This run uses the IHP SG13G2 PDK with a modified .lib file. The gates' delay, capacitance and power values were changed, so the results differ from those of the original IHP SG13G2. The other PDK files (.lef, .gds, wire RC) are unchanged.

$ cat config.mk
export PLATFORM = ihp-sg13g2
export DESIGN_NAME = rom_arbiter
export DESIGN_NICKNAME = d
export VERILOG_FILES = /design/src/rtl/rom_arbiter.sv
export SDC_FILE = /design/constraint.sdc
export NUM_CORES = 1
export LEC_CHECK = 0
export BUFFER_PORTS_ARGS = -buffer_cell sg13g2_buf_4
export CORE_MARGIN = 35
export CORE_UTILIZATION = 29
export CTS_BUF_LIST = sg13g2_buf_8
export DETAILED_ROUTE_END_ITERATION = 8
export GPL_TIMING_DRIVEN = 0
export LIB_FILES = /design/modified/sg13g2_stdcell_typ_1p20V_25C.lib
export PLACE_DENSITY = 0.47
export SYNTH_ARGS = -nofsm -noshare
export SYNTH_HDL_FRONTEND = slang
export SYNTH_SLANG_ARGS = --single-unit
$ cat constraint.sdc
create_clock -name clk -period 1.3 [get_ports clk]
set_input_delay 0.26 -clock clk [delete_from_list [all_inputs] [get_ports clk]]
set_output_delay 0.26 -clock clk [all_outputs]
set_load 0.02 [all_outputs]
$ cat src/rtl/rom_arbiter.sv
// Round-robin arbiter sharing one toggle-handshake ROM between fetch and load
// requesters, with a sticky watchdog that parks the block if the ROM hangs.
module rom_arbiter #(
  parameter int ADDR_W  = 32,
  parameter int DATA_W  = 32,
  parameter int TIMEOUT = 64
) (
  input  logic              clk,
  input  logic              rst,
  input  logic              fTriggerIn,
  input  logic [ADDR_W-1:0] fAddrIn,
  output logic [DATA_W-1:0] fDataOut,
  output logic              fReadyOut,
  input  logic              lTriggerIn,
  input  logic [ADDR_W-1:0] lAddrIn,
  output logic [DATA_W-1:0] lDataOut,
  output logic              lReadyOut,
  output logic              romTriggerOut,
  output logic [ADDR_W-1:0] romAddrOut,
  input  logic [DATA_W-1:0] romDataIn,
  input  logic              romReadyIn,
  output logic              grantLoad,
  output logic              timeoutErr,
  output logic [1:0]        o_dbg_state
);

  localparam int CNT_W = $clog2(TIMEOUT);
  localparam logic [CNT_W-1:0] WD_LAST = CNT_W'(TIMEOUT - 1);

  typedef enum logic [1:0] {ST_IDLE = 2'd0, ST_WAIT = 2'd1, ST_ERR = 2'd2} state_t;

  state_t            r_state;
  state_t            w_next_state;
  logic [CNT_W-1:0]  r_wd_cnt;
  logic [DATA_W-1:0] r_f_data;
  logic [DATA_W-1:0] r_l_data;
  logic              r_f_ready;
  logic              r_l_ready;
  logic              r_rom_trig;
  logic [ADDR_W-1:0] r_rom_addr;
  logic              r_grant_load;
  logic              r_err;

  logic w_f_pend;
  logic w_l_pend;
  logic w_pick_load;
  logic w_rom_ack;
  logic w_wd_expired;
  logic w_do_grant;
  logic w_do_ack;
  logic w_do_err;

  // Handshake: a side is pending while its trigger phase differs from its ready phase.
  assign w_f_pend     = fTriggerIn ^ r_f_ready;
  assign w_l_pend     = lTriggerIn ^ r_l_ready;
  assign w_pick_load  = (w_f_pend && w_l_pend) ? ~r_grant_load : w_l_pend;
  assign w_rom_ack    = (romReadyIn == r_rom_trig);
  assign w_wd_expired = (r_wd_cnt == WD_LAST);

  always_ff @(posedge clk) begin
    if (rst) r_state <= ST_IDLE;
    else     r_state <= w_next_state;
  end

  always_comb begin
    w_next_state = r_state;
    case (r_state)
      ST_IDLE: if (w_f_pend || w_l_pend) w_next_state = ST_WAIT;
      ST_WAIT: begin
        if (w_rom_ack)         w_next_state = ST_IDLE;
        else if (w_wd_expired) w_next_state = ST_ERR;
      end
      ST_ERR:  w_next_state = ST_ERR;
      default: w_next_state = ST_IDLE;
    endcase
  end

  // Ack takes priority over the watchdog when both happen in the same cycle.
  always_comb begin
    w_do_grant = 1'b0;
    w_do_ack   = 1'b0;
    w_do_err   = 1'b0;
    case (r_state)
      ST_IDLE: w_do_grant = w_f_pend || w_l_pend;
      ST_WAIT: begin
        w_do_ack = w_rom_ack;
        w_do_err = !w_rom_ack && w_wd_expired;
      end
      default: ;
    endcase
  end

  always_ff @(posedge clk) begin
    if (rst) begin
      r_wd_cnt     <= '0;
      r_f_data     <= '0;
      r_l_data     <= '0;
      r_f_ready    <= 1'b0;
      r_l_ready    <= 1'b0;
      r_rom_trig   <= 1'b0;
      r_rom_addr   <= '0;
      r_grant_load <= 1'b1;
      r_err        <= 1'b0;
    end else begin
      if (w_do_grant) begin
        r_rom_addr   <= w_pick_load ? lAddrIn : fAddrIn;
        r_rom_trig   <= ~r_rom_trig;
        r_grant_load <= w_pick_load;
        r_wd_cnt     <= '0;
      end
      if (w_do_ack) begin
        if (r_grant_load) begin
          r_l_data  <= romDataIn;
          r_l_ready <= ~r_l_ready;
        end else begin
          r_f_data  <= romDataIn;
          r_f_ready <= ~r_f_ready;
        end
      end else if (r_state == ST_WAIT && !w_wd_expired) begin
        r_wd_cnt <= r_wd_cnt + CNT_W'(1);
      end
      if (w_do_err) r_err <= 1'b1;
    end
  end

  assign fDataOut      = r_f_data;
  assign fReadyOut     = r_f_ready;
  assign lDataOut      = r_l_data;
  assign lReadyOut     = r_l_ready;
  assign romTriggerOut = r_rom_trig;
  assign romAddrOut    = r_rom_addr;
  assign grantLoad     = r_grant_load;
  assign timeoutErr    = r_err;
  assign o_dbg_state   = r_state;

endmodule

$ cat ihp-sg13g2_excerpts/config.mk
# From ihp-sg13g2/config.mk (excerpt)
# The design's config.mk overrides what is set with ?=.
export DONT_USE_CELLS += \
sg13g2_lgcp_1 \
sg13g2_sighold \
sg13g2_slgcp_1 \
sg13g2_dfrbp_2
export IO_PLACER_V ?= Metal2
export IO_PLACER_H ?= Metal3
export CORE_MARGIN ?= 17.5
export PLACE_DENSITY ?= 0.65
export MIN_ROUTING_LAYER    ?= Metal2
export MAX_ROUTING_LAYER    ?= Metal5
$ cat ihp-sg13g2_excerpts/tech.lef
# From ihp-sg13g2/lef/sg13g2_tech.lef (excerpt)
LAYER Metal2
  TYPE ROUTING ;
  DIRECTION VERTICAL ;
  PITCH 0.48 ;
  WIDTH 0.20 ;
END Metal2
LAYER Metal3
  TYPE ROUTING ;
  DIRECTION HORIZONTAL ;
  PITCH 0.42 ;
  WIDTH 0.20 ;
END Metal3
LAYER Metal4
  TYPE ROUTING ;
  DIRECTION VERTICAL ;
  PITCH 0.48 ;
  WIDTH 0.20 ;
END Metal4
LAYER Metal5
  TYPE ROUTING ;
  DIRECTION HORIZONTAL ;
  PITCH 0.42 ;
  WIDTH 0.20 ;
END Metal5
# From ihp-sg13g2/lef/sg13g2_stdcell.lef (excerpt)
SITE CoreSite
  CLASS CORE ;
  SIZE 0.48 BY 3.78 ;
END CoreSite
$ cat ihp-sg13g2_excerpts/setRC.tcl
# From ihp-sg13g2/setRC.tcl (excerpt)
# Resistance in kohm and capacitance in pF, per um of wire. Final timing uses extracted values instead.
set_layer_rc -layer Metal2 -resistance 2.53519E-03 -capacitance 1.69121E-04
set_layer_rc -layer Metal3 -resistance 1.54329E-03 -capacitance 1.82832E-04
set_layer_rc -layer Metal4 -resistance 6.31424E-04 -capacitance 1.66454E-04
set_layer_rc -layer Metal5 -resistance 6.84051E-04 -capacitance 8.57431E-05
set_wire_rc -signal -resistance 2.07259E-03 -capacitance 1.73072E-04
set_wire_rc -clock -resistance 2.48603E-03 -capacitance 1.44812E-04
$ cat ihp-sg13g2_excerpts/modified/cells.lib
/* modified .lib (not the original values) */
/* An excerpt, not the whole library; the values are the modified ones that the flow read. Cells:
   for some kinds of gate, the type with the most total area after synthesis (run 1). It also covers
   part of the worst setup path after layout (run 1). Delay tables are given for some arcs of that
   path, cut to the rows and columns near its slews and loads. Of an arc's conditions, only those
   that set its delay on the path are kept. The other tables are samples, cut to their first index
   points. Everything else is left out. */
/* /design/modified/sg13g2_stdcell_typ_1p20V_25C.lib (modified) */
library (sg13g2_stdcell_typ_1p20V_25C) {
  delay_model : table_lookup;
  capacitive_load_unit (1,pf);
  leakage_power_unit : "1pW";
  time_unit : "1ns";
  voltage_unit : "1V";
  nom_voltage : 1.2;
  power_lut_template (POWER_7x7ds1) {
    variable_1 : input_transition_time;
    variable_2 : total_output_net_capacitance;
  }
  lu_table_template (TIMING_DELAY_7x7ds1) {
    variable_1 : input_net_transition;
    variable_2 : total_output_net_capacitance;
  }
  power_lut_template (passive_POWER_7x1ds1) {
    variable_1 : input_transition_time;
  }
  cell (sg13g2_a21oi_1) {
    area : 9.072;
    cell_leakage_power : 96.1607;
    pin (Y) {
      direction : "output";
      function : "!((A1*A2)+B1)";
      timing () {
        related_pin : "B1";
        timing_sense : negative_unate;
        timing_type : combinational;
        when : "(A1 * !A2)";
        cell_rise (TIMING_DELAY_7x7ds1) {
          index_1 ("0.0186, 0.0966, 0.174");
          index_2 ("0.001, 0.0234");
          values ( \
            "0.0455794, 0.183218", \
            "0.0736184, 0.219513", \
            "0.0907047, 0.254125" \
          );
        }
      }
      internal_power () {
        related_pin : "B1";
        rise_power (POWER_7x7ds1) {
          index_1 ("0.0186, 0.0966, 0.174");
          index_2 ("0.001, 0.0234, 0.039");
          values ( \
            "0.00280007, 0.00335874, 0.00330721", \
            "0.00272585, 0.00304801, 0.00310798", \
            "0.00291813, 0.00295243, 0.00302673" \
          );
        }
      }
    }
    pin (A1) {
      direction : "input";
      capacitance : 0.00298378;
      rise_capacitance : 0.00295606;
      fall_capacitance : 0.0030115;
    }
    pin (A2) {
      direction : "input";
      capacitance : 0.003019;
      rise_capacitance : 0.00306486;
      fall_capacitance : 0.00297313;
    }
    pin (B1) {
      direction : "input";
      capacitance : 0.00284951;
      rise_capacitance : 0.00291931;
      fall_capacitance : 0.00277971;
    }
  }
  cell (sg13g2_and2_1) {
    area : 9.072;
    cell_leakage_power : 189.902;
    pin (X) {
      direction : "output";
      function : "(A*B)";
      timing () {
        related_pin : "A";
        timing_sense : positive_unate;
        timing_type : combinational;
        cell_rise (TIMING_DELAY_7x7ds1) {
          index_1 ("0.0186, 0.0966");
          index_2 ("0.001, 0.0234, 0.039");
          values ( \
            "0.0941424, 0.191816, 0.253875", \
            "0.139852, 0.238908, 0.300858" \
          );
        }
      }
    }
    pin (A) {
      direction : "input";
      capacitance : 0.00340703;
      rise_capacitance : 0.00340946;
      fall_capacitance : 0.00340459;
    }
    pin (B) {
      direction : "input";
      capacitance : 0.0033984;
      rise_capacitance : 0.00346993;
      fall_capacitance : 0.00332687;
    }
  }
  cell (sg13g2_buf_2) {
    area : 9.072;
    pin (X) {
      direction : "output";
      function : "A";
      timing () {
        related_pin : "A";
        timing_sense : positive_unate;
        timing_type : combinational;
        cell_fall (TIMING_DELAY_7x7ds1) {
          index_1 ("0.0186, 0.0966");
          index_2 ("0.001, 0.0468");
          values ( \
            "0.0616582, 0.123794", \
            "0.098302, 0.16175" \
          );
        }
      }
    }
    pin (A) {
      direction : "input";
      capacitance : 0.00330027;
      rise_capacitance : 0.00335538;
      fall_capacitance : 0.00324516;
    }
  }
  cell (sg13g2_buf_4) {
    area : 14.5152;
    cell_leakage_power : 438.56;
    pin (X) {
      direction : "output";
      function : "A";
    }
    pin (A) {
      direction : "input";
      capacitance : 0.00466471;
      rise_capacitance : 0.00486259;
      fall_capacitance : 0.00446684;
    }
  }
  cell (sg13g2_buf_8) {
    area : 23.5872;
    pin (X) {
      direction : "output";
      function : "A";
      timing () {
        related_pin : "A";
        timing_sense : positive_unate;
        timing_type : combinational;
        cell_fall (TIMING_DELAY_7x7ds1) {
          index_1 ("0.0186, 0.0966");
          index_2 ("0.001, 0.1872");
          values ( \
            "0.0636712, 0.12987", \
            "0.1012, 0.168621" \
          );
        }
      }
    }
    pin (A) {
      direction : "input";
      capacitance : 0.0107929;
      rise_capacitance : 0.0109732;
      fall_capacitance : 0.0106126;
    }
  }
  cell (sg13g2_dfrbpq_1) {
    area : 48.9888;
    cell_leakage_power : 648.355;
    pin (Q) {
      direction : "output";
      function : "IQ";
    }
    pin (CLK) {
      direction : "input";
      capacitance : 0.00299125;
      rise_capacitance : 0.0032069;
      fall_capacitance : 0.00273967;
      internal_power () {
        rise_power (passive_POWER_7x1ds1) {
          index_1 ("0.0186, 0.0966, 0.174");
          values ( \
            "0.0135876, 0.0131124, 0.0131449" \
          );
        }
      }
    }
    pin (D) {
      direction : "input";
      capacitance : 0.00153319;
      rise_capacitance : 0.00152229;
      fall_capacitance : 0.0015441;
    }
    pin (RESET_B) {
      direction : "input";
      capacitance : 0.00549359;
      rise_capacitance : 0.00550432;
      fall_capacitance : 0.00548465;
    }
    ff (IQ,IQN) {
      clear : "RESET_B'";
      clocked_on : "CLK";
      next_state : "D";
    }
  }
  cell (sg13g2_dfrbpq_2) {
    area : 50.8032;
    pin (Q) {
      direction : "output";
      function : "IQ";
      timing () {
        related_pin : "CLK";
        timing_sense : non_unate;
        timing_type : rising_edge;
        cell_fall (TIMING_DELAY_7x7ds1) {
          index_1 ("0.0186, 0.0966");
          index_2 ("0.001, 0.0468");
          values ( \
            "0.161792, 0.222294", \
            "0.198242, 0.258674" \
          );
        }
      }
    }
    pin (CLK) {
      direction : "input";
      capacitance : 0.00300138;
      rise_capacitance : 0.0032174;
      fall_capacitance : 0.00274937;
    }
    pin (D) {
      direction : "input";
      capacitance : 0.00153714;
      rise_capacitance : 0.0015264;
      fall_capacitance : 0.0015479;
    }
    pin (RESET_B) {
      direction : "input";
      capacitance : 0.00554118;
      rise_capacitance : 0.00555237;
      fall_capacitance : 0.00553186;
    }
    ff (IQ,IQN) {
      clear : "RESET_B'";
      clocked_on : "CLK";
      next_state : "D";
    }
  }
  cell (sg13g2_inv_1) {
    area : 5.4432;
    cell_leakage_power : 69.9336;
    pin (Y) {
      direction : "output";
      function : "!(A)";
      timing () {
        related_pin : "A";
        timing_sense : negative_unate;
        timing_type : combinational;
        cell_rise (TIMING_DELAY_7x7ds1) {
          index_1 ("0.0186, 0.0966, 0.174");
          index_2 ("0.001, 0.0234, 0.039");
          values ( \
            "0.0178913, 0.0738603, 0.111479", \
            "0.0346551, 0.11082, 0.149938", \
            "0.0430296, 0.140096, 0.183776" \
          );
        }
      }
    }
    pin (A) {
      direction : "input";
      capacitance : 0.0031542;
      rise_capacitance : 0.00321112;
      fall_capacitance : 0.00309728;
    }
  }
  cell (sg13g2_nand2_1) {
    area : 7.2576;
    cell_leakage_power : 97.4947;
    pin (Y) {
      direction : "output";
      function : "!(A*B)";
      timing () {
        related_pin : "A";
        timing_sense : negative_unate;
        timing_type : combinational;
        cell_rise (TIMING_DELAY_7x7ds1) {
          index_1 ("0.0186, 0.0966");
          index_2 ("0.001, 0.0234, 0.039");
          values ( \
            "0.0258985, 0.0990207, 0.148309", \
            "0.0498244, 0.147645, 0.198692" \
          );
        }
      }
      internal_power () {
        related_pin : "B";
        rise_power (POWER_7x7ds1) {
          index_1 ("0.0186, 0.0966, 0.174");
          index_2 ("0.001, 0.0234, 0.039");
          values ( \
            "0.00237851, 0.00255841, 0.00252831", \
            "0.00219249, 0.00239242, 0.00239876", \
            "0.00233435, 0.00231723, 0.00236247" \
          );
        }
      }
    }
    pin (A) {
      direction : "input";
      capacitance : 0.00331882;
      rise_capacitance : 0.00336679;
      fall_capacitance : 0.00327085;
    }
    pin (B) {
      direction : "input";
      capacitance : 0.00342484;
      rise_capacitance : 0.00356043;
      fall_capacitance : 0.00328923;
    }
  }
  cell (sg13g2_nor2_1) {
    area : 7.2576;
    cell_leakage_power : 92.8743;
    pin (Y) {
      direction : "output";
      function : "!(A+B)";
      timing () {
        related_pin : "A";
        timing_sense : negative_unate;
        timing_type : combinational;
        cell_rise (TIMING_DELAY_7x7ds1) {
          index_1 ("0.0186, 0.0966, 0.174");
          index_2 ("0.001, 0.0234, 0.039");
          values ( \
            "0.0373336, 0.153896, 0.233799", \
            "0.0583934, 0.181596, 0.261768", \
            "0.0698365, 0.205764, 0.286959" \
          );
        }
      }
    }
    pin (A) {
      direction : "input";
      capacitance : 0.00343597;
      rise_capacitance : 0.00340376;
      fall_capacitance : 0.00346817;
    }
    pin (B) {
      direction : "input";
      capacitance : 0.00329854;
      rise_capacitance : 0.00338183;
      fall_capacitance : 0.00321523;
    }
  }
  cell (sg13g2_o21ai_1) {
    area : 9.072;
    cell_leakage_power : 94.98;
    pin (Y) {
      direction : "output";
      function : "!((A1+A2)*B1)";
      timing () {
        related_pin : "A1";
        timing_sense : negative_unate;
        timing_type : combinational;
        cell_rise (TIMING_DELAY_7x7ds1) {
          index_1 ("0.0186, 0.0966");
          index_2 ("0.001, 0.0234");
          values ( \
            "0.0568153, 0.190083", \
            "0.0810461, 0.217627" \
          );
        }
      }
    }
    pin (A1) {
      direction : "input";
      capacitance : 0.00468645;
      rise_capacitance : 0.00481521;
      fall_capacitance : 0.0045577;
    }
    pin (A2) {
      direction : "input";
      capacitance : 0.00464343;
      rise_capacitance : 0.00490328;
      fall_capacitance : 0.00438359;
    }
    pin (B1) {
      direction : "input";
      capacitance : 0.00446139;
      rise_capacitance : 0.00458647;
      fall_capacitance : 0.0043363;
    }
  }
  cell (sg13g2_or4_1) {
    area : 14.5152;
    cell_leakage_power : 98.0461;
    pin (X) {
      direction : "output";
      function : "(A+B+C+D)";
      timing () {
        related_pin : "A";
        timing_sense : positive_unate;
        timing_type : combinational;
        cell_rise (TIMING_DELAY_7x7ds1) {
          index_1 ("0.0186, 0.0966, 0.174");
          index_2 ("0.001, 0.0234");
          values ( \
            "0.0763315, 0.155026", \
            "0.125012, 0.203533", \
            "0.158651, 0.238568" \
          );
        }
      }
    }
    pin (A) {
      direction : "input";
      capacitance : 0.00357123;
      rise_capacitance : 0.00358941;
      fall_capacitance : 0.00355306;
    }
    pin (B) {
      direction : "input";
      capacitance : 0.00344607;
      rise_capacitance : 0.00349451;
      fall_capacitance : 0.00339764;
    }
    pin (C) {
      direction : "input";
      capacitance : 0.00340086;
      rise_capacitance : 0.00347121;
      fall_capacitance : 0.00333052;
    }
    pin (D) {
      direction : "input";
      capacitance : 0.00328756;
      rise_capacitance : 0.00343147;
      fall_capacitance : 0.00314365;
    }
  }
  cell (sg13g2_tiehi) {
    area : 7.2576;
    cell_leakage_power : 44.1302;
    pin (L_HI) {
      direction : "output";
      function : "1";
    }
  }
  cell (sg13g2_xnor2_1) {
    area : 14.5152;
    cell_leakage_power : 222.034;
    pin (Y) {
      direction : "output";
      function : "!(A^B)";
      timing () {
        related_pin : "A";
        timing_sense : positive_unate;
        timing_type : combinational;
        when : "B";
        cell_fall (TIMING_DELAY_7x7ds1) {
          index_1 ("0.0186, 0.0966, 0.174");
          index_2 ("0.001, 0.0234, 0.039");
          values ( \
            "0.0783123, 0.184745, 0.25545", \
            "0.117407, 0.224063, 0.294932", \
            "0.143191, 0.250373, 0.321165" \
          );
        }
      }
    }
    pin (A) {
      direction : "input";
      capacitance : 0.00522826;
      rise_capacitance : 0.00525913;
      fall_capacitance : 0.0051974;
    }
    pin (B) {
      direction : "input";
      capacitance : 0.00473213;
      rise_capacitance : 0.00475194;
      fall_capacitance : 0.00471232;
    }
  }
}
# results with the modified .lib
* Yosys cells after proc, flatten, opt, wreduce, memory -nomap -nowiden
Cells that the tools add are included.
W data, S select, Z words.
** Operators by class
- Add/subtract/negate cells :: 1
- Equality and inequality tests :: 6
- Multiplexer cells :: 12
- Bitwise gates (word level) :: 6
- Reduce and logical (&&, ||, !) cells :: 10
** Operator list (number)
- $mux W32 :: 1
- $mux W6 :: 3
- $add A6 B1 Y6 const B :: 1
- $eq A6 B6 Y1 const B :: 1
- $mux W2 :: 3
- $pmux W2 S3 :: 1
- $reduce_and A2 Y1 :: 3
- $mux W1 :: 4
- $not A1 Y1 :: 4
- $logic_and A1 B1 Y1 :: 3
- $ne A3 B3 Y1 const B :: 1
- $eq A2 B1 Y1 const B :: 1
- $eq A2 B2 Y1 const B :: 1
- $logic_not A1 Y1 :: 2
- $logic_not A2 Y1 :: 1
- $ne A2 B2 Y1 const B :: 1
- $xor A1 B1 Y1 :: 2
- $eq A1 B1 Y1 :: 1
- $logic_or A1 B1 Y1 :: 1
** Word-level totals
- Register bits :: 109
- Bits of input ports :: 101

* Logic depth before layout (Yosys ltp)
Gate-level depths: netlist (run 1).
- Depth in word-level cells :: 6
- Mapped depth :: 7

* Worst setup path before layout (run 1)
No wires, ideal clock.
- Kind :: register to register
- From :: register r_rom_trig (netlist: romTriggerOut)
- To :: register r_wd_cnt[2]
- Library setup time :: 121 ps
- Arrival :: 942 ps
- Required time :: 1179 ps
- Slack :: 236 ps
- Stages on the path, launching flop included :: 5
- Path buffers :: 0
- Cell sequence :: dfrbpq_1 xor2_1 nand4_1 or4_1 o21ai_1
** On the way
- Longest elaborated chain between the ends :: 3
** RTL lines
- start: declaration :: line 39 : logic r_rom_trig;
- start signal: assignment :: line 107 : r_rom_trig <= ~r_rom_trig;
- $eq A1 B1 Y1 :: line 57 : assign w_rom_ack = (romReadyIn == r_rom_trig);
- $mux W1 :: line 83 : case (r_state)
- $mux W6 :: line 111 : if (w_do_ack) begin
- end signal: assignment :: line 120 : r_wd_cnt <= r_wd_cnt + CNT_W'(1);
- end: declaration :: line 34 : logic [CNT_W-1:0] r_wd_cnt;
No other way between the ends.
A chain may end at the register's enable or synchronous reset.

* Final worst setup path (run 1)
- From :: register r_l_ready (netlist: lReadyOut)
- To :: register r_rom_addr[20] (netlist: romAddrOut[20])
** On the way
- Longest elaborated chain between the ends :: 4
- Elaborated cells between the ends (all ways) :: 6
- Classes of those cells :: mux (3); bitwise (1); reduce/logical (2)
** RTL lines
- start: declaration :: line 38 : logic r_l_ready;
- start signal: assignment :: line 114 : r_l_ready <= ~r_l_ready;
- $xor A1 B1 Y1 (*) :: line 55 : assign w_l_pend = lTriggerIn ^ r_l_ready;
- $logic_and A1 B1 Y1 :: line 56 : assign w_pick_load = (w_f_pend && w_l_pend) ? ~r_grant_load : w_l_pend;
- $mux W1 :: line 56
- $mux W32 :: line 106 : r_rom_addr <= w_pick_load ? lAddrIn : fAddrIn;
- end signal: assignment :: line 106
- end: declaration :: line 40 : logic [ADDR_W-1:0] r_rom_addr;
Mark *: on every way between the ends. The rest lies on a longest branch, timed or not.

* Cells and area after synthesis (run 1), for the excerpt's cell types
** Cells by type
- dfrbpq_1 :: number 109, area of all instances 5339.8 um2
- a21oi_1 :: number 135, area of all instances 1224.7 um2
- nand2_1 :: number 165, area of all instances 1197.5 um2
- o21ai_1 :: number 34, area of all instances 308.4 um2
- buf_4 :: number 19, area of all instances 275.8 um2
- buf_8 :: number 9, area of all instances 212.3 um2
- xnor2_1 :: number 8, area of all instances 116.1 um2
- nor2_1 :: number 8, area of all instances 58.1 um2
- buf_2 :: number 6, area of all instances 54.4 um2
- inv_1 :: number 4, area of all instances 21.8 um2
- and2_1 :: number 2, area of all instances 18.1 um2
- or4_1 :: number 1, area of all instances 14.5 um2
- tiehi :: number 1, area of all instances 7.3 um2
- types not in the excerpt (13) :: number 41, area of all instances 406.4 um2
- total :: number 542, area of all instances 9255.2 um2

* Cell delays on the worst setup path of the routed design (run 1)
With extracted wires. A load is pins plus wire; the timer also models wire resistance, so a delay can differ from the table's value at that load.
** Launch
- Kind :: register to register
- Launch clock arrival :: 0.2579 ns
** Arc by arc
- dfrbpq_2 :: arc CLK -> Q, edges rise -> fall, input wire delay 0.0000 ns, input transition 0.0338 ns, fanout 3, load capacitance 0.0172 pF, cell delay 0.1902 ns, output arrival 0.4481 ns
- xnor2_1 :: arc A -> Y, edges fall -> fall, input wire delay 0.0001 ns, input transition 0.0379 ns, fanout 3, load capacitance 0.0151 pF, cell delay 0.1548 ns, output arrival 0.6030 ns
- a21o_1 :: arc A2 -> X, edges fall -> fall, input wire delay 0.0002 ns, input transition 0.1153 ns, fanout 1, load capacitance 0.0042 pF, cell delay 0.1506 ns, output arrival 0.7538 ns
- buf_2 :: arc A -> X, edges fall -> fall, input wire delay 0.0000 ns, input transition 0.0320 ns, fanout 2, load capacitance 0.0171 pF, cell delay 0.0897 ns, output arrival 0.8436 ns
- buf_8 :: arc A -> X, edges fall -> fall, input wire delay 0.0002 ns, input transition 0.0386 ns, fanout 3, load capacitance 0.0271 pF, cell delay 0.0825 ns, output arrival 0.9263 ns
- buf_8 :: arc A -> X, edges fall -> fall, input wire delay 0.0003 ns, input transition 0.0260 ns, fanout 8, load capacitance 0.0644 pF, cell delay 0.0890 ns, output arrival 1.0156 ns
- buf_8 :: arc A -> X, edges fall -> fall, input wire delay 0.0017 ns, input transition 0.0392 ns, fanout 3, load capacitance 0.0188 pF, cell delay 0.0798 ns, output arrival 1.0972 ns
- buf_2 :: arc A -> X, edges fall -> fall, input wire delay 0.0003 ns, input transition 0.0233 ns, fanout 8, load capacitance 0.0411 pF, cell delay 0.1179 ns, output arrival 1.2154 ns
- a21oi_1 :: arc B1 -> Y, edges fall -> rise, input wire delay 0.0006 ns, input transition 0.0758 ns, fanout 1, load capacitance 0.0061 pF, cell delay 0.0985 ns, output arrival 1.3144 ns
- a21oi_1 :: arc A2 -> Y, edges rise -> fall, input wire delay 0.0001 ns, input transition 0.0847 ns, fanout 1, load capacitance 0.0022 pF, cell delay 0.0756 ns, output arrival 1.3902 ns
** At the end point
- Arrival :: 1.3902 ns
- Required time :: 1.4450 ns
- Slack :: 0.0548 ns

# results with the modified .lib
==> results_dict.tcl, run 1 <==
set metrics [dict create \
    seq_area_frac_synth 0.577 \
    die_h_um 249 \
    setup-violations-final 0 \
    cellPowerDensity_nw_per_um2 841 \
    skew_ns 0.00427 \
    failed_checks "fanout limit" \
    coreArea_um2 31000 \
    tightest_slew_ns 0.348 \
    clock_latency_ns 0.26 \
    r2r_start "lReadyOut$_SDFFE_PP0P_" \
    setup.worst_path.end "romAddrOut[20]$_SDFFE_PP0P_" \
    drtAntennaViolNets 0 \
    syn2layout_area_growth_pct 49.7 \
    cts_buffers 17 \
    cp.required_ns 1.45 \
    outcome "complete, but fails checks" \
    cts.sinks 109 \
    max_freq_mhz 803 \
    yosysWarningCount 1 \
    synth.area.top_cells "dfrbpq_1 58%, a21oi_1 13%, nand2_1 13%, o21ai_1 3.3%, buf_4 3.0%" \
    tns_ns 0 \
    final_cell_mix "229 x buf_4, 165 x nand2_1, 133 x a21oi_1" \
    p_total_uw 11700 \
    hold_buffers 0 \
    finalMaxSlewViolations 0 \
    period_share 0.958 \
    finalCriticalPeriod_ns 1.25 \
    r2r-end "romAddrOut[20]$_SDFFE_PP0P_" \
    r2r_slack_ns 0.05 \
    synth_cells 542 \
    first_pass_iters 4 \
    grt_pass1_vias 5335 \
    synth.largest_area_cell "dfrbpq_1" \
    hp-class "input pin to flip-flop" \
    ff2ff_path_depth 9 \
    drv_fanout 1 \
    critPathLaunch "lReadyOut$_SDFFE_PP0P_" \
    vias 4787 \
    place_congestion 0.595 \
    slew_headroom 0.861 \
    io_buffers 202 \
    die-area_um2 61800 \
    layout_commonest_cell "buf_4" \
    grt_max_degree 17 \
    ioPinCount 204 \
    routed_wl_um 28900 \
    htree_num_levels 4 \
    ys_ff_latch 109 \
    synth_area_um2 9260 \
    synth_area_per_cell_um2 17.1 \
    drc 0 \
    wl_per_cell_um 31.7 \
    cp-end-kind "flip-flop" \
    drv_cap 0 \
    synth_cell_type_count 26 \
    rsz0062_at_grt "true" \
    grt_pass1_wl_um 41500 \
    clk_pin_slew_ns 0.04 \
    finalHoldViolCount 0 \
    ir_worst_vdd_mv 14.8 \
    grt_use_total 0.0624 \
    drive_gt1_frac 0.313 \
    antenna_found_initial 0 \
    yosysTopAreaCellShare 0.577 \
    final.fill_count 1924 \
    dp_hpwl_um 24800 \
    p_leak_uw 0.976 \
    viasPerCell 5.24 \
    taps 0 \
    rows 46 \
    crit_path_max_fanout 8 \
    cts_root_buf "buf_8" \
    fin_nets 1013 \
    start_util 0.298 \
    arrival_ns 1.39 \
    drtIter0Drc 222 \
    gr-total-overflow 0 \
    cts_max_path_buffers 2 \
    stdcell_count 913 \
    fp.dieW_um 249 \
    num_antenna_cells 0 \
    placedCellCount 889 \
    path_class "flip-flop to flip-flop" \
    tritoncts "built" \
    critPathLaunchType "flip-flop" \
    hold_ws_ns 0.168 \
]
## critical path, cell delays in order, from the launching register on
cell,delay (ns)
dfrbpq_2,0.19
xnor2_1,0.15
a21o_1,0.15
buf_2,0.09
buf_8,0.08
buf_8,0.09
buf_8,0.08
buf_2,0.12
a21oi_1,0.10
a21oi_1,0.08
## synth_stat cells (all sizes together)
cell    number
nand4        3
nand2b       4
nand2      165
o21ai       34
xnor2        8
nand3b       4
buf         46
inv          4
dfrbpq     109
nor2         8
a21o         2
a22oi        1
or2          1
nand3        5
or4          1
a221oi       2
and4         1
tiehi        1
nor3         3
nor2b        1
xor2         2
and2         2
a21oi      135
## final cells by class
cell class                 count  area, um^2  share of cell area
clock buffer                  17         401              0.0289
sequential                   109        5350               0.386
clock inverter                 3        16.3             0.00118
inverter                       4        21.8             0.00157
buffer                        46         630              0.0454
tie                          109         791              0.0571
timing repair buffer         243        3380               0.244
multi-input combinational    382        3270               0.236
## sequential cells by signal, summed over array words and instances (netlist names)
signal	cells
fDataOut	32
fReadyOut	1
grantLoad	1
timeoutErr	1
romTriggerOut	1
o_dbg_state	2
lDataOut	32
r_wd_cnt	6
romAddrOut	32
lReadyOut	1
## routing by layer
| layer | wire length, um | share of wire | GRT usage | up-vias |
|---|---|---|---|---|
| Metal2 | 13300 | 0.46 | 0.130 | 2204 |
| Metal4 | 170 | 0.0059 | 0 | 0 |
| Metal3 | 15400 | 0.53 | 0.120 | 55 |
| Metal5 | 0 | 0 | 0 | - |
| Metal1 | - | - | - | 2528 |
## per-stage QoR
stage	cell area (um^2)	worst slack (ns)	utilization
2_1_floorplan	10000	0.236	-
3_3_place_gp	13000	0.111	0.418
3_5_place_dp	13200	-0.413	0.426
4_1_cts	13800	0.00307	0.443
5_1_grt	13900	-0.0349	0.446
6_report	13900	0.0548	0.446
## worst min-delay path by stage
stage	from	cells past startpoint	end
floorplan	r_wd_cnt[5]$_SDFF_PP0_	2	r_wd_cnt[5]$_SDFF_PP0_
global placement	timeoutErr$_SDFFE_PP0P_	2	timeoutErr$_SDFFE_PP0P_
detailed placement	timeoutErr$_SDFFE_PP0P_	2	timeoutErr$_SDFFE_PP0P_
CTS	fAddrIn[23]	3	romAddrOut[23]$_SDFFE_PP0P_
global route	fAddrIn[20]	3	romAddrOut[20]$_SDFFE_PP0P_
finish	fAddrIn[19]	3	romAddrOut[19]$_SDFFE_PP0P_
## report_power, final
part | internal [uW] | total (uW) | switching (uW)
Clock | 1420 | 2310 | 891
Combinational | 1620 | 2880 | 1260
Sequential | 6260 | 6460 | 201
Total | 9300 | 11700 | 2350
## logic make-up (layout without fill, tap and decap cells)
logic type / after synthesis / in the layout / synth area share
AOI/OAI and AO/OA: 174 / 174 / 0.173
and+or+nand+nor: 198 / 198 / 0.163
DFF: 109 / 109 / 0.577
buffers and inverters: 50 / 313 / 0.0704
xor gates and xnor gates: 10 / 10 / 0.0157
other: 1 / 109 / 0.000784
## what timing repair did
item	CTS	global route
setup buffers	4	0
endpoints found under the setup margin	79	79
pin swaps	3	3
resized for setup	27	22
Note: power is estimated with default switching activity, not from simulation.
==> inputs of run 2 (changes only) <==
==> constraint.sdc (replaced) <==
create_clock -name clk -period 1.6 [get_ports clk]
set_input_delay 0.32 -clock clk [delete_from_list [all_inputs] [get_ports clk]]
set_output_delay 0.32 -clock clk [all_outputs]
set_load 0.02 [all_outputs]
# results with the modified .lib
==> run 2 against run 1 <==
Effect of this change: the run still ends with fanout limit unresolved; power fell by 20%; cell count decreased by 0.44%; clock power fell by 19%; worst setup slack gained 0.081 ns; wire length decreased by 0.26%; register-to-register slack gained 0.08 ns; non-clock buffer count shrank 4; critical path depth is the same; worst hold slack improved by 0.062 ns; sequential share of layout area grew 0.49 points; critical endpoint is now romAddrOut[6]$_SDFFE_PP0P_; highest routed layer unchanged.
==> results_dict.tcl, run 2 (synthesis gave the netlist of run 1 again) <==
set metrics [dict create \
    grt_use_total 0.0622 \
    grt_max_degree 17 \
    final_cell_mix "221 x buf_4, 165 x nand2_1, 135 x a21oi_1" \
    p_int_uw 7410 \
    arrival_ns 1.61 \
    drtAntennaViolNets 0 \
    grtUsagemetal4 0 \
    grt_pass1_vias 5306 \
    fp.dieW_um 249 \
    drc 0 \
    power_frac_seq 0.564 \
    drtIter0Drc 202 \
    num_antenna_cells 0 \
    path_class "flip-flop to flip-flop" \
    drv_fanout 1 \
    cellPowerDensity_nw_per_um2 680 \
    htree_num_levels 4 \
    busiest_layer "Metal2" \
    hold_ws_ns 0.230 \
    critPathLaunchType "flip-flop" \
    max_freq_mhz 683 \
    period_share 0.915 \
    grt_pass1_wl_um 41300 \
    clockPowerShare 0.202 \
    cts_buffers 17 \
    wl_per_cell_um 31.7 \
    use_metal2 0.129 \
    layout_commonest_cell "buf_4" \
    place_congestion 0.595 \
    tritoncts "built" \
    p_leak_uw 0.980 \
    dp_hpwl_um 24800 \
    die-area_um2 61800 \
    grt_util_metal3 0.120 \
    clock_latency_ns 0.26 \
    crit_path_max_fanout 8 \
    hold_buffers 0 \
    switchingPower_uw 1880 \
    failed_checks "fanout limit" \
    p_total_uw 9290 \
    cp.required_ns 1.74 \
    die_h_um 249 \
    coreArea_um2 31000 \
    cp-end-kind "flip-flop" \
    antenna_found_initial 0 \
    viasPerCell 5.24 \
    ir_worst_vdd_mv 11.6 \
    cts_root_buf "buf_8" \
    rows 46 \
    ioPinCount 204 \
    syn2layout_area_growth_pct 47.6 \
    clk_pin_slew_ns 0.04 \
    finalMaxSlewViolations 0 \
    first_pass_iters 4 \
    switching_share 0.203 \
    start_util 0.298 \
    cts_max_path_buffers 2 \
    setup-violations-final 0 \
    fin_nets 1009 \
    hp-class "input pin to flip-flop" \
    rsz0062_at_grt "false" \
    taps 0 \
    skew_ns 0.00312 \
    drive_gt1_frac 0.281 \
    vias 4766 \
    finalCriticalPeriod_ns 1.46 \
    finalHoldViolCount 0 \
    slew_headroom 0.862 \
    gr-total-overflow 0 \
    combPwrFrac 0.234 \
    outcome "complete, but fails checks" \
    io_buffers 202 \
    tightest_slew_ns 0.345 \
    drv_cap 0 \
    routed_wl_um 28800 \
    cts.sinks 109 \
]
[run 2: cell count changes in the layout (fill, tap and decap cells not counted)]
| cell | delta |
|---|---|
| a21oi_1 | +2 |
| a21oi_2 | -2 |
| buf_1 | +19 |
| buf_2 | -11 |
| buf_4 | -8 |
| buf_8 | -4 |
| dfrbpq_1 | +5 |
| dfrbpq_2 | -5 |
| nor2b_1 | +1 |
| nor2b_2 | -1 |
[run 2: worst paths after layout]
kind	startpoint	to	slack (ns)	depth (start not counted)
max	lReadyOut$_SDFFE_PP0P_	romAddrOut[6]$_SDFFE_PP0P_	0.14	9
min	fAddrIn[19]	romAddrOut[19]$_SDFFE_PP0P_	0.23	3
max reg2reg	lReadyOut$_SDFFE_PP0P_	romAddrOut[6]$_SDFFE_PP0P_	0.14	9
min reg2reg	timeoutErr$_SDFFE_PP0P_	timeoutErr$_SDFFE_PP0P_	0.30	2
[run 2: layer usage]
layer / up-vias / routed length (um)
Metal3: 47 / 15400
Metal5: - / 0
Metal1: 2521 / -
Metal4: 0 / 156
Metal2: 2198 / 13300
[run 2: area by class of cell]
class	instances	area, um^2
fillers	1922	17400
repair buffers	239	3200
flip-flops and latches	109	5340
clock inverters	3	16.3
tie cells	109	791
clock buffers	17	401
multi-input cells	382	3260
inverters	4	21.8
plain buffers	46	630
[run 2: timing repair]
action	CTS	global route
setup buffers	0	0
gates resized for setup	1	1
gates cloned	0	0
hold endpoints to repair	0	0
setup endpoints to repair	10	24
pin swaps	0	0
[run 2: power groups by stage]
stage	sequential, uW	combinational [uW]	clock [uW]
floorplan	5420	909	0
global placement	5280	2100	0
detailed placement	5300	2200	0
CTS	5240	2210	1950
global route	5270	2360	2040
finish	5240	2180	1870
[run 2: through the flow]
stage	std cells	util	setup slack [ns]	area [um^2]	TNS, ns
floorplan	650	-	0.534	10000	0
global placement	852	0.418	0.351	13000	0
detailed placement	889	0.426	-0.173	13200	-3.32
CTS	909	0.440	0.0303	13700	0
global route	909	0.440	0.000276	13700	0
finish	909	0.440	0.136	13700	0
[run 2: critical path, stage by stage, from the launching register on]
cell	delay, ns
dfrbpq_1	0.21
xnor2_1	0.20
a21o_1	0.16
buf_2	0.09
buf_8	0.08
buf_2	0.15
buf_8	0.12
buf_1	0.17
a21oi_1	0.08
a21oi_1	0.09
==> inputs of run 3 (changes only) <==
--- a/config.mk
+++ b/config.mk
@@ -5,6 +5,7 @@
 export SDC_FILE = /design/constraint.sdc
 export NUM_CORES = 1
 export LEC_CHECK = 0
+export ABC_AREA = 1
 export BUFFER_PORTS_ARGS = -buffer_cell sg13g2_buf_4
 export CORE_MARGIN = 35
 export CORE_UTILIZATION = 29
@@ -13,6 +14,7 @@
 export GPL_TIMING_DRIVEN = 0
 export LIB_FILES = /design/modified/sg13g2_stdcell_typ_1p20V_25C.lib
 export PLACE_DENSITY = 0.47
+export SKIP_CTS_REPAIR_TIMING = 1
 export SYNTH_ARGS = -nofsm -noshare
 export SYNTH_HDL_FRONTEND = slang
 export SYNTH_SLANG_ARGS = --single-unit
# results with the modified .lib
==> run 3 against run 2 <==
Effect of this change: the run still ends with fanout limit unresolved; combinational power is 8% lower; global-route usage is 0.23 points higher; clock power hardly changed; maximum frequency is 0.10% lower; via count is 0.36% lower; largest cell class unchanged; largest power group unchanged.
==> results_dict.tcl, run 3 <==
set metrics [dict create \
    outcome "complete, but fails checks" \
    failed_checks "fanout limit" \
    skew_ns 0.00425 \
    cts.sinks 109 \
    tightest_slew_ns 0.282 \
    fp.dieW_um 248 \
    dr_wl_metal3_um 12600 \
    ioPinCount 204 \
    ir_worst_vdd_mv 14.2 \
    finalMaxSlewViolations 0 \
    routed_wl_um 30100 \
    clk_pin_slew_ns 0.04 \
    synth_most_common_cell "dfrbpq_1" \
    coreArea_um2 30900 \
    cp.required_ns 1.74 \
    clock_latency_ns 0.26 \
    slew_headroom 0.887 \
    vias 4749 \
    drc 0 \
    synth_commonest_cells "109 x dfrbpq_1, 102 x a21oi_1, 99 x o21ai_1" \
    switchingPower_uw 1830 \
    wl_metal2_um 17000 \
    htree_num_levels 4 \
    synth_flop_cell "dfrbpq_1" \
    grt_pass1_wl_um 42300 \
    postLayoutCoreUtil 0.443 \
    critPathLaunchType "flip-flop" \
    place_congestion 0.535 \
    wl_per_cell_um 33.0 \
    stdcell_count 912 \
    first_pass_iters 5 \
    cts_root_buf "buf_8" \
    drive_gt1_frac 0.306 \
    multi_input_area_um2 3080 \
    placedCellCount 891 \
    p_total_uw 9160 \
    drtIter0Drc 248 \
    cellPowerDensity_nw_per_um2 669 \
    seq_area_frac_synth 0.580 \
    drv_cap 0 \
    drv_fanout 1 \
    tns_ns 0 \
    tritoncts "built" \
    num_antenna_cells 0 \
    synth_area_um2 9200 \
    viasPerCell 5.21 \
    max_freq_mhz 682 \
    synth_cell_type_count 25 \
    die_h_um 248 \
    final_cell_mix "220 x buf_4, 109 x dfrbpq_1, 109 x tiehi" \
    switching_share 0.200 \
    start_util 0.298 \
    antenna_found_initial 0 \
    yosysTopAreaCellShare 0.580 \
    grt_pass1_vias 5129 \
    combPwrFrac 0.219 \
    cts_max_path_buffers 2 \
    final.fill_count 1928 \
    crit_path_max_fanout 8 \
    grt_use_total 0.0646 \
    syn2layout_area_growth_pct 48.7 \
    p_leak_uw 0.973 \
    setup-violations-final 0 \
    ys_ff_latch 109 \
    metal4_length_um 518 \
    drtAntennaViolNets 0 \
    fin_nets 1012 \
    placed_area_um2 13200 \
    gr-total-overflow 0 \
    cts_buffers 17 \
    power_frac_seq 0.573 \
    p_int_uw 7330 \
    finalHoldViolCount 0 \
    synth_cells 540 \
    dp_hpwl_um 25500 \
    period_share 0.916 \
    synth.area.top_cells "dfrbpq_1 58%, a21oi_1 10%, o21ai_1 9.8%, nor2b_1 3.7%, nor2_1 3.5%" \
    synth.largest_area_cell "dfrbpq_1" \
    finalCriticalPeriod_ns 1.47 \
    clockPowerShare 0.207 \
    die-area_um2 61600 \
    synth_area_per_cell_um2 17.0 \
    rows 46 \
    seq_area_um2 5340 \
    rsz0062_at_grt "false" \
    path_class "flip-flop to flip-flop" \
    layout_commonest_cell "buf_4" \
    yosysWarningCount 1 \
    fin_area_um2 13700 \
    taps 0 \
    arrival_ns 1.60 \
    io_buffers 203 \
    grt_max_degree 17 \
    cp-end-kind "flip-flop" \
    hp-class "input pin to flip-flop" \
]
-- run 3: cell families (layout without fill, tap and decap cells) --
kind of cell	after synthesis	after routing	share of synthesized area
compound gates	202	202	0.200
other cells	1	109	0.000789
buf+inv	85	349	0.0848
simple gates	139	139	0.128
flops	109	109	0.580
xor+xnor	4	4	0.00631
-- run 3: worst paths after layout --
path                               startpoint  slack [ns]                   endpoint  depth (start not counted)
hold reg to reg       timeoutErr$_SDFFE_PP0P_        0.29    timeoutErr$_SDFFE_PP0P_                          2
setup / recovery  o_dbg_state[1]$_SDFFE_PP0P_        0.13   lDataOut[2]$_SDFFE_PP0P_                          9
hold / removal                  romDataIn[16]        0.23  fDataOut[16]$_SDFFE_PP0P_                          3
setup reg to reg  o_dbg_state[1]$_SDFFE_PP0P_        0.13   lDataOut[2]$_SDFFE_PP0P_                          9
-- run 3: power by group through the flow --
stage | Combinational (uW) | Clock, uW | Sequential, uW
2_1_floorplan | 749 | 0 | 5440
3_3_place_gp | 1920 | 0 | 5290
3_5_place_dp | 2020 | 0 | 5300
4_1_cts | 2030 | 1960 | 5250
5_1_grt | 2170 | 2060 | 5270
6_report | 2010 | 1900 | 5250
-- run 3: critical path, stage by stage, from the launching register on --
cell      delay (ns)
dfrbpq_1        0.20
nand2b_2        0.18
nor2_1          0.09
nand2_2         0.09
inv_2           0.05
buf_8           0.08
buf_2           0.18
buf_4           0.16
buf_1           0.20
a21oi_1         0.13
-- run 3: cell type report --
type	instances	share of cell area
Clock buffer	17	0.0293
Clock inverter	3	0.00119
Inverter	45	0.0183
Timing Repair Buffer	244	0.239
Tie cell	109	0.0578
Multi-Input combinational cell	345	0.225
Buffer	40	0.0387
Sequential cell	109	0.390
-- run 3: routing by layer --
metal	share of wire	GRT usage	up-vias
Metal5	0	0	-
Metal3	0.42	0.0987	45
Metal4	0.017	0.00173	0
Metal2	0.56	0.165	2197
Metal1	-	-	2507
-- run 3: through the flow --
stage / setup WS [ns] / hold slack, ns
2_1_floorplan: 0.527 / 0.297
3_3_place_gp: 0.302 / 0.283
3_5_place_dp: -0.338 / 0.284
4_1_cts: -0.178 / 0.206
5_1_grt: 0.00577 / 0.189
6_report: 0.134 / 0.232
